### src/rtl/seq_chk_pkg.sv
// rtl/seq_chk_pkg.sv - shared types for the sequence repetition checker
package seq_chk_pkg;

  typedef enum logic [1:0] {
    REP_CONSEC,
    REP_NONCONSEC,
    REP_GOTO,
    REP_RSVD
  } rep_mode_e;

  typedef enum logic {
    CHK_IDLE,
    CHK_OBSERVE
  } chk_state_e;

endpackage

### src/rtl/seq_chk_channel.sv
// rtl/seq_chk_channel.sv - one a ##1 b[rep] checker: FSM, counters, latched config
module seq_chk_channel
  import seq_chk_pkg::*;
#(
  parameter int CNT_W = 8
) (
  input  logic             clk_i,
  input  logic             rst_i,
  input  logic             en_i,
  input  rep_mode_e        mode_i,
  input  logic [CNT_W-1:0] min_rep_i,
  input  logic [CNT_W-1:0] max_rep_i,
  input  logic [CNT_W-1:0] win_len_i,
  input  logic             a_i,
  input  logic             b_i,
  output logic             pass_o,
  output logic             fail_o,
  output logic             drop_o,
  output logic             busy_o
);

  localparam logic [CNT_W-1:0] CNT_MAX = '1;
  localparam logic [CNT_W-1:0] CNT_ONE = CNT_W'(1);

  chk_state_e       state_q, state_d;
  rep_mode_e        mode_q;
  logic [CNT_W-1:0] min_q, max_q, win_q, elapsed_q, cnt_q;
  logic [CNT_W-1:0] elapsed_nxt, cnt_nxt;
  logic             observing, trigger, win_end, decide, verdict;
  logic             pass_d, fail_d, drop_d, pass_q, fail_q, drop_q;

  assign observing   = (state_q == CHK_OBSERVE);
  assign trigger     = (state_q == CHK_IDLE) && en_i && a_i;
  assign elapsed_nxt = (elapsed_q == CNT_MAX) ? elapsed_q : elapsed_q + CNT_ONE;
  assign cnt_nxt     = (b_i && (cnt_q != CNT_MAX)) ? cnt_q + CNT_ONE : cnt_q;
  assign win_end     = (elapsed_nxt == win_q);

  // b-driven outcomes are tested before window expiry so they win on a shared edge
  always_comb begin
    decide  = 1'b0;
    verdict = 1'b0;
    case (mode_q)
      REP_CONSEC: begin
        if (min_q == '0 || (b_i && cnt_nxt >= min_q)) begin
          decide  = 1'b1;
          verdict = 1'b1;
        end else if (!b_i || win_end) begin
          decide = 1'b1;
        end
      end
      REP_GOTO: begin
        if (min_q == '0 || (b_i && cnt_nxt >= min_q)) begin
          decide  = 1'b1;
          verdict = 1'b1;
        end else if (win_end) begin
          decide = 1'b1;
        end
      end
      REP_NONCONSEC: begin
        if (max_q < min_q || cnt_nxt > max_q) begin
          decide = 1'b1;
        end else if (win_end) begin
          decide  = 1'b1;
          verdict = (cnt_nxt >= min_q);
        end
      end
      default: decide = 1'b1;
    endcase
  end

  always_ff @(posedge clk_i) begin
    if (rst_i) state_q <= CHK_IDLE;
    else       state_q <= state_d;
  end

  always_comb begin
    state_d = state_q;
    case (state_q)
      CHK_IDLE:    if (en_i && a_i) state_d = CHK_OBSERVE;
      CHK_OBSERVE: if (!en_i || decide) state_d = CHK_IDLE;
      default:     state_d = CHK_IDLE;
    endcase
  end

  always_comb begin
    pass_d = 1'b0;
    fail_d = 1'b0;
    drop_d = 1'b0;
    if (observing && en_i) begin
      drop_d = a_i;
      pass_d = decide && verdict;
      fail_d = decide && !verdict;
    end
  end

  // window length 0 behaves as a single-cycle window
  always_ff @(posedge clk_i) begin
    if (rst_i) begin
      mode_q    <= REP_CONSEC;
      min_q     <= '0;
      max_q     <= '0;
      win_q     <= CNT_ONE;
      elapsed_q <= '0;
      cnt_q     <= '0;
    end else if (trigger) begin
      mode_q    <= mode_i;
      min_q     <= min_rep_i;
      max_q     <= max_rep_i;
      win_q     <= (win_len_i == '0) ? CNT_ONE : win_len_i;
      elapsed_q <= '0;
      cnt_q     <= '0;
    end else if (observing) begin
      elapsed_q <= elapsed_nxt;
      cnt_q     <= cnt_nxt;
    end
  end

  always_ff @(posedge clk_i) begin
    if (rst_i) begin
      pass_q <= 1'b0;
      fail_q <= 1'b0;
      drop_q <= 1'b0;
    end else begin
      pass_q <= pass_d;
      fail_q <= fail_d;
      drop_q <= drop_d;
    end
  end

  assign pass_o = pass_q;
  assign fail_o = fail_q;
  assign drop_o = drop_q;
  assign busy_o = observing;

endmodule

### config.mk
export PLATFORM = asap7
export DESIGN_NAME = seq_chk_channel
export DESIGN_NICKNAME = d
export VERILOG_FILES = /design/src/rtl/seq_chk_pkg.sv /design/src/rtl/seq_chk_channel.sv
export SDC_FILE = /design/constraint.sdc
export NUM_CORES = 1
export LEC_CHECK = 0
export BUFFER_PORTS_ARGS = -buffer_cell BUFx2_ASAP7_75t_R
export CAP_MARGIN = 20
export CORE_MARGIN = 1
export CORE_UTILIZATION = 56
export CORNER = BC
export DETAILED_ROUTE_END_ITERATION = 8
export PLACE_DENSITY = 0.87
export SLEW_MARGIN = 30
export SYNTH_ARGS = -nofsm -noshare
export SYNTH_HDL_FRONTEND = slang
export SYNTH_SLANG_ARGS = --single-unit
### constraint.sdc
# times in ps, capacitances in fF
create_clock -name clk_i -period 365 [get_ports clk_i]
set_input_delay 0 -clock clk_i [delete_from_list [all_inputs] [get_ports clk_i]]
set_output_delay 0 -clock clk_i [all_outputs]
set_load 10 [all_outputs]
==> results of run 1 <==
-- logic make-up after synthesis --
family / count (synthesis) / share of synthesized area (%)
fa+ha+maj: 3 / 0.827
simple gates: 129 / 26.3
xor+xnor: 12 / 4.07
compound gates: 123 / 31.9
buf+inv: 76 / 8.64
flops: 46 / 28.2
-- tightest hold or removal path, stage by stage --
cell and delay [ps]:
BUFx2 10, BUFx2 13, BUFx2 12, AO22x1 13
BUFx2 13
-- routing by layer --
| layer | vias up | global-route usage [%] |
|---|---|---|
| M1 | 1662 | - |
| M2 | 2225 | 22.4 |
| M3 | 254 | 21.2 |
| M4 | 37 | 2.03 |
| M5 | 0 | 3.18 |
| M6 | 0 | 0 |
| M7 | - | 0 |
-- power by group through the flow --
stage               Sequential [mW]  Combinational, mW  Clock, mW
global placement              0.214             0.0867          0
floorplan                     0.212             0.0761          0
CTS                           0.207              0.110      0.136
finish                        0.207              0.113      0.135
global route                  0.208              0.118      0.142
detailed placement            0.214             0.0881          0
-- area by class of cell --
| type | count | area (µm²) |
|---|---|---|
| tap | 66 | 1.92 |
| timing repair buffer | 143 | 10.5 |
| clock buffer | 6 | 0.802 |
| clock inverter | 2 | 0.219 |
| inverter | 54 | 2.36 |
| sequential | 46 | 13.4 |
| fill | 379 | 22.5 |
| multi-input combinational | 267 | 30.1 |
-- stage by stage --
step                      cells  setup WS (ps)  power (mW)
final                       584           48.4       0.455
after global routing        584           39.7       0.467
after CTS                   579           50.0       0.453
after detailed placement    470           64.7       0.302
after global placement      470           68.1       0.301
after floorplan             389           79.4       0.288
-- Yosys cell counts --
cell and n:
INVx1 54, DFFHQNx1 46, AO22x1 29, AO21x1 25
OR3x1 23, AND2x2 17, NAND2x1 17, BUFx2 16
AND3x1 15, OA211x2 14, OA21x2 14, OR4x1 13
NOR2x1 11, OAI21x1 11, NAND3x1 6, OR2x2 6
XNOR2x2 6, AND4x1 5, AND5x1 5, AOI21x1 5
BUFx3 5, OR5x1 5, XOR2x2 5, AO221x1 4
AOI22x1 4, OA31x2 4, AO211x2 3, MAJx2 3
NOR3x1 3, AO32x1 2, OA22x2 2, OR3x2 2
AND3x2 1, AO21x2 1, AO31x2 1, AO33x2 1
AOI211x1 1, AOI221x1 1, BUFx6f 1, OAI22x1 1
XNOR2x1 1
-- flip-flops by register name (all words and copies together), names as in the netlist --
| register | cells |
|---|---|
| cnt_q | 8 |
| elapsed_q | 8 |
| max_q | 8 |
| min_q | 8 |
| win_q | 8 |
| mode_q | 2 |
| busy_o | 1 |
| drop_o | 1 |
| fail_o | 1 |
| pass_o | 1 |
-- worst paths after layout --
path / depth (start not counted) / slack [ps] / to
worst min-delay path: 5 / 2 / win_q[7]
worst max register to register: 10 / 48 / fail_o
worst min register to register: 2 / 54 / elapsed_q[2]
worst max-delay path: 10 / 48 / fail_o
-- repair_timing --
item                                   in CTS  in global routing
gates resized for setup                     0                  0
endpoints found under the hold margin      31                  5
hold buffers                              101                  5
==> impl_metrics.py, run 1 <==
metrics = {
    "finish": {
        "drive_above_1_share_pct": 44.6,
        "final_cell_mix": "BUFx2, INVx1, DFFHQNx1",
        "post-route-cell-area_um2": 59.3,
        "final_util_pct": 72.4,
        "final_common_cell": "BUFx2",
        "layout.nets": 548,
        "antennaDiodeCount": 0,
        "areaGrowthSynthToFinish_pct": 24.5,
    },
    "sta": {
        "max_freq_mhz": 3160,
        "maxSlewViolCount": 0,
        "rsz0062_at_grt": "false",
        "holdWs_ps": 2.08,
        "min_period_ps": 317,
        "post-route-period-util_pct": 86.7,
        "hold_viol": 0,
        "worst_pin_slew_ps": 128,
        "setup-tns-final_ps": 0,
        "relSlewSlack_pct": 59.9,
        "setup_viol": 0,
        "clock_skew_ps": 4.82,
    },
    "die": {
        "initial_core_util_pct": 58.2,
        "die_y_um": 11.2,
        "core_um2": 81.8,
        "die_x_um": 11.2,
        "ioPinCount": 35,
        "die_area_um2": 126,
        "rows": 33,
    },
    "power": {
        "clkPwrFrac_pct": 29.7,
        "ir_drop_uv": 3620,
        "switchingPower_mw": 0.132,
        "swShare_pct": 29.1,
        "p_seq_share_pct": 45.5,
        "combPwrFrac_pct": 24.8,
        "intPower_mw": 0.323,
        "p_leak_nw": 37.2,
        "cellPowerDensity_nw_per_um2": 7690,
    },
    "placed_design": {
        "hpwl_um": 687,
        "place_area_um2": 50.5,
        "place.port_buffers": 34,
        "routabilityCongestion": 0.620,
    },
    "yosys": {
        "syn_inst": 389,
        "yosysSeqAreaShare_pct": 28.2,
        "synth_top_area_share_pct": 28.2,
        "ys_ff_latch": 46,
        "synth.avg_cell_area_um2": 0.122,
        "synth_nets": 420,
        "yosysTopAreaCell": "DFFHQNx1",
        "yosysUniqueCellTypes": 41,
        "synth_area_leaders": "DFFHQNx1, AO22x1, INVx1",
        "syn_area_um2": 47.6,
        "yosysWarningCount": 1,
    },
    "route": {
        "wl_m3_um": 534,
        "drt-initial-drc-count": 84,
        "wl_per_cell_um": 1.77,
        "wl_m2_um": 357,
        "highest_layer": "M5",
        "routed_wl_um": 1030,
        "route.vias.total": 4178,
        "dr.pass1.iters": 4,
        "via_per_inst": 7.15,
        "ant_nets": 0,
        "drc": 0,
        "m4_length_um": 105,
    },
    "global_routing": {
        "grt_pass1_vias": 3805,
        "grt_pass1_wl_um": 1660,
        "grt_use_total_pct": 10.1,
        "grt_max_degree": 30,
        "overflow": 0,
    },
    "outcome": {
        "status": "complete, no violations",
    },
    "hold_path": {
        "min-delay-start": "win_len_i[7]",
        "hp-class": "input port to flop",
    },
    "worst_setup_path": {
        "crit_buf_inv": 1,
        "slowest_stage": "DFFHQNx1",
        "critical_path_class": "flop to flop",
        "critPathLaunch": "elapsed_q[1]",
        "cp_common_cell": "OR3x2",
        "critical_path_required_ps": 401,
        "cpLargestDelayFamily": "simple AND/OR/NAND/NOR gates",
        "worst-path-max-fanout": 8,
        "slowest_delay_ps": 58,
        "worstPathCellList": "OR5x1 -> OR3x2 -> NOR2x1 -> AO21x1 -> XNOR2x2 -> OR4x1 -> OR3x2 -> OAI21x1 -> AND3x2 -> BUFx2",
        "reg2reg_from": "elapsed_q[1]",
        "endpoint_kind": "flop",
        "start_kind": "flop",
        "arrival_ps": 353,
    },
    "clocking": {
        "htreeDepth": 2,
        "cts_made_buffers": 5,
        "clkLatencyLatePin_ps": 45,
        "clk_path_buf_depth": 2,
        "clock-sinks": 46,
        "cts.clk_slew.worst_paths_ps": 36,
        "cts_tree": "built",
        "postCtsSetupBuffers": 0,
        "root_buffer": "BUFx2",
    },
    "job": {
        "cap_violations": 0,
    },
}
(Power assumes the default switching activity.)
==> inputs of run 2 (changes only) <==
- CORE_ASPECT_RATIO: default -> 1.2
- SLEW_MARGIN: 30 -> 20
==> run 2 against run 1 <==
  * Clock skew fell by 0.95 ps
  * Final area down 2.3%
  * Final cell count fell by 2.1%
  * Register-to-register slack barely moved
  * Sequential power about the same
  * Hold slack improved by 0.38 ps
  * Combinational power decreased by 4%
  * Global-route usage shrank 0.33 points
  * Largest cell class unchanged
  * Fmax grew 0.45%
  * Worst setup slack better by 1.4 ps
  * Utilization fell by 3.2 points
  * Total power is 5.0% lower
==> impl_metrics.py, run 2 (synthesis results as in run 1) <==
metrics = {
    "hold_path": {
        "hp-class": "input port to flop",
        "hold_end": "win_q[0]",
        "hold_depth": 6,
        "min-delay-start": "win_len_i[0]",
    },
    "sta": {
        "rsz0062_at_grt": "false",
        "setup_viol": 0,
        "fin_ws_ps": 49.8,
        "worst_pin_slew_ps": 93.4,
        "post-route-period-util_pct": 86.3,
        "maxSlewViolCount": 0,
        "max_freq_mhz": 3170,
        "relSlewSlack_pct": 70.8,
        "min_period_ps": 315,
        "hold_viol": 0,
        "setup-tns-final_ps": 0,
        "clock_skew_ps": 3.86,
        "holdWs_ps": 2.46,
    },
    "clocking": {
        "cts.clk_slew.worst_paths_ps": 31,
        "cts.repair.resized": 0,
        "clk_path_buf_depth": 2,
        "clock-sinks": 46,
        "postCtsSetupBuffers": 0,
        "hold_buffers": 87,
        "htreeDepth": 2,
        "root_buffer": "BUFx2",
        "clkLatencyLatePin_ps": 42,
        "cts_made_buffers": 5,
        "cts_tree": "built",
    },
    "power": {
        "cellPowerDensity_nw_per_um2": 7470,
        "p_leak_nw": 36.1,
        "intPower_mw": 0.314,
        "combPwrFrac_pct": 24.9,
        "p_seq_share_pct": 47.8,
        "clkPwrFrac_pct": 27.3,
        "swShare_pct": 27.4,
        "ir_drop_uv": 2690,
        "switchingPower_mw": 0.118,
        "fin_total_pwr_mw": 0.433,
    },
    "die": {
        "die_y_um": 12.1,
        "die_x_um": 10.4,
        "core_um2": 83.6,
        "ioPinCount": 35,
        "die_area_um2": 126,
        "rows": 37,
        "initial_core_util_pct": 56.9,
    },
    "worst_setup_path": {
        "arrival_ps": 349,
        "reg2reg_slack_ps": 50,
        "critical_path_required_ps": 399,
        "worst-path-max-fanout": 11,
        "endpoint_kind": "flop",
        "start_kind": "flop",
        "r2r_cells": 10,
        "critical_path_class": "flop to flop",
        "regToRegEndpoint": "fail_o",
        "reg2reg_from": "cnt_q[6]",
    },
    "global_routing": {
        "grt_use_total_pct": 9.78,
        "grt_pass1_wl_um": 1660,
        "grt_pass1_vias": 3913,
        "overflow": 0,
        "grt_max_degree": 28,
    },
    "placed_design": {
        "routabilityCongestion": 0.551,
        "placedCellCount": 478,
        "hpwl_um": 700,
        "place.port_buffers": 34,
        "place_area_um2": 50.7,
        "pre_cts_ws_ps": 63.0,
    },
    "outcome": {
        "status": "complete, no violations",
    },
    "finish": {
        "drive_above_1_share_pct": 42.4,
        "final_cell_mix": "BUFx2, INVx1, DFFHQNx1",
        "antennaDiodeCount": 0,
        "areaGrowthSynthToFinish_pct": 21.7,
        "post-route-cell-area_um2": 57.9,
        "final_common_cell": "BUFx2",
        "final_util_pct": 69.3,
        "layout.nets": 529,
        "stdcell_count": 572,
        "fillers": 433,
    },
    "job": {
        "cap_violations": 0,
    },
    "route": {
        "ant_nets": 0,
        "via_per_inst": 7.07,
        "dr.pass1.iters": 4,
        "wl_m3_um": 559,
        "m4_length_um": 75,
        "route.vias.total": 4046,
        "wl_per_cell_um": 1.73,
        "wl_m2_um": 334,
        "drc": 0,
        "routed_wl_um": 989,
        "drt-initial-drc-count": 152,
    },
}
## run 2: cell types whose count changed in the layout (fill, tap and decap cells not counted), sizes merged
cell  change
BUF      -18
INV       -2
## run 2: final cells by class
cell class,instances,area [µm²],share of cell area [%]
multi-input cells,267,30.1,51.9
inverters,54,2.36,4.08
repair buffers,124,9.08,15.7
well taps,74,2.16,3.73
flip-flops and latches,46,13.4,23.2
clock buffers,7,0.831,1.44
## run 2: layer usage
metal,share of wire (%),up-vias,global-route usage [%]
M1,-,1623,-
M2,34,2170,18.8
M3,57,228,23.5
M4,7.6,25,2.14
M5,2.0,0,2.29
M6,0,0,0
M7,0,-,0
## run 2: power by group through the flow
stage	sequential, mW	clock, mW	combinational [mW]
2_1_floorplan	0.212	0	0.0761
3_3_place_gp	0.214	0	0.0870
3_5_place_dp	0.214	0	0.0881
4_1_cts	0.207	0.118	0.107
5_1_grt	0.207	0.123	0.113
6_report	0.207	0.118	0.108
## run 2: how the worst max path moves through the flow
stage                 startpoint      to  slack, ps  cells past startpoint
floorplan           elapsed_q[1]  fail_o         79                     11
global placement    elapsed_q[1]  fail_o         67                      9
detailed placement  elapsed_q[1]  fail_o         63                      9
CTS                 elapsed_q[1]  fail_o         54                     10
global route            cnt_q[6]  fail_o         43                     10
finish                  cnt_q[6]  fail_o         50                     10
## run 2: critical path: stages, from the launching register on
cell      delay, ps
DFFHQNx1         70
OR4x1            36
AND4x1           46
OR2x2            26
MAJx2            19
OA31x2           23
OA21x2           18
AO21x1           13
OA31x2           23
AND3x2           20
BUFx2            13
==> inputs of run 3 (changes only) <==
- PLACE_DENSITY: 0.87 -> 0.77
==> run 3 against run 2 <==
  * Register-to-register slack better by 8 ps
  * Total power grew 2.1%
  * Routed wire length up 4.6%
  * First-iteration DRC count fell by 34%
  * Critical path type unchanged
  * Sequential cell count is the same
  * Clock power increased by 5%
  * Utilization grew 0.87 points
  * Final area up 1.3%
==> impl_metrics.py, run 3 (synthesis results as in run 1) <==
metrics = {
    "finish": {
        "antennaDiodeCount": 0,
        "final_common_cell": "BUFx2",
        "multi_input_comb_area_um2": 30.1,
        "ff_latch_area_um2": 13.4,
        "final_cell_mix": "BUFx2, INVx1, DFFHQNx1",
        "stdcell_count": 582,
        "areaGrowthSynthToFinish_pct": 23.2,
        "drive_above_1_share_pct": 43.5,
        "layout.nets": 538,
        "fillers": 462,
        "final_util_pct": 70.1,
    },
    "sta": {
        "maxSlewViolCount": 0,
        "rsz0062_at_grt": "false",
        "max_freq_mhz": 3260,
        "post-route-period-util_pct": 84.0,
        "setup-tns-final_ps": 0,
        "worst_pin_slew_ps": 123,
        "relSlewSlack_pct": 61.7,
        "min_period_ps": 307,
        "setup_viol": 0,
        "hold_viol": 0,
        "clock_skew_ps": 4.39,
    },
    "route": {
        "route.vias.total": 4074,
        "drt-initial-drc-count": 101,
        "routed_wl_um": 1030,
        "wl_per_cell_um": 1.78,
        "ant_nets": 0,
        "via_per_inst": 7.00,
        "drc": 0,
        "dr.pass1.iters": 4,
    },
    "hold_path": {
        "hold_depth": 5,
        "hp-class": "input port to flop",
        "min-delay-start": "max_rep_i[1]",
    },
    "global_routing": {
        "overflow": 0,
        "grt_pass1_wl_um": 1670,
        "grt_pass1_vias": 3802,
        "grt_max_degree": 28,
        "grt_use_total_pct": 10.1,
    },
    "clocking": {
        "clkLatencyLatePin_ps": 44,
        "root_buffer": "BUFx2",
        "cts_made_buffers": 5,
        "clock-sinks": 46,
        "cts.clk_slew.worst_paths_ps": 33,
        "cts_tree": "built",
        "clk_path_buf_depth": 2,
        "htreeDepth": 2,
    },
    "worst_setup_path": {
        "reg2reg_from": "elapsed_q[1]",
        "critical_path_class": "flop to flop",
        "cp-endpoint": "fail_o",
        "reg2reg_slack_ps": 58,
        "critPathLaunch": "elapsed_q[1]",
        "r2r_cells": 9,
        "regToRegEndpoint": "fail_o",
        "endpoint_kind": "flop",
        "arrival_ps": 341,
        "worst-path-max-fanout": 8,
        "start_kind": "flop",
        "critical_path_required_ps": 400,
    },
    "power": {
        "cellPowerDensity_nw_per_um2": 7540,
        "p_leak_nw": 36.6,
        "ir_drop_uv": 2390,
    },
    "placed_design": {
        "placedCellCount": 478,
        "hpwl_um": 706,
        "place.port_buffers": 34,
        "routabilityCongestion": 0.545,
    },
    "die": {
        "initial_core_util_pct": 56.9,
        "die_x_um": 10.4,
        "die_y_um": 12.1,
        "core_um2": 83.6,
        "ioPinCount": 35,
        "rows": 37,
        "die_area_um2": 126,
    },
    "outcome": {
        "status": "complete, no violations",
    },
    "job": {
        "cap_violations": 0,
    },
}
==> run 3: metal layers <==
metal  global-route usage, %  vias up  routed length [µm]
M1                         -     1643                   -
M2                      19.6     2185                 361
M3                      23.5      209                 579
M4                      2.36       37                  67
M5                      2.81        0                  26
M6                         0        0                   0
M7                         0        -                   0
==> run 3: how the worst min path moves through the flow <==
stage	slack (ps)	end
global placement	14	max_q[2]
CTS	0.5	min_q[1]
detailed placement	14	min_q[2]
global route	0.1	max_q[3]
finish	2	max_q[1]
floorplan	3	max_q[0]
==> run 3: where the power goes <==
group          total, mW  internal (mW)  switching, mW
clock network      0.124         0.0576         0.0666
logic              0.111         0.0622         0.0486
registers          0.207          0.198        0.00915
total              0.442          0.318          0.124
==> run 3: critical path, cell delays in order, from the launching register on <==
cell	delay [ps]
DFFHQNx1	57
OR5x1	55
OR3x2	34
NOR2x1	19
AO21x1	19
XNOR2x2	25
OR4x1	27
OR3x2	28
OAI21x1	9
AND3x2	21
==> run 3: layout make-up <==
class,instances,area share [%]
sequential,46,22.9
multi-input combinational,267,51.3
inverter,54,4.03
clock inverter,1,0.124
timing repair buffer,133,16.6
clock buffer,7,1.42
tap,74,3.68
==> run 3: what timing repair did <==
action / in CTS / in global routing
hold buffers: 87 / 9
resized for setup: 0 / 0
setup buffers: 0 / 0
hold endpoints to repair: 31 / 9
==> run 3: metrics by stage <==
stage / hold slack (ps) / cell area, µm² / power, mW / setup slack [ps]
after floorplan: 2.60 / 47.6 / 0.288 / 79.4
after global placement: 14.0 / 50.7 / 0.302 / 66.3
after detailed placement: 14.3 / 50.7 / 0.302 / 63.6
after CTS: 0.540 / 58.0 / 0.438 / 61.4
after global routing: 0.121 / 58.6 / 0.453 / 53.5
final: 1.87 / 58.6 / 0.442 / 58.3
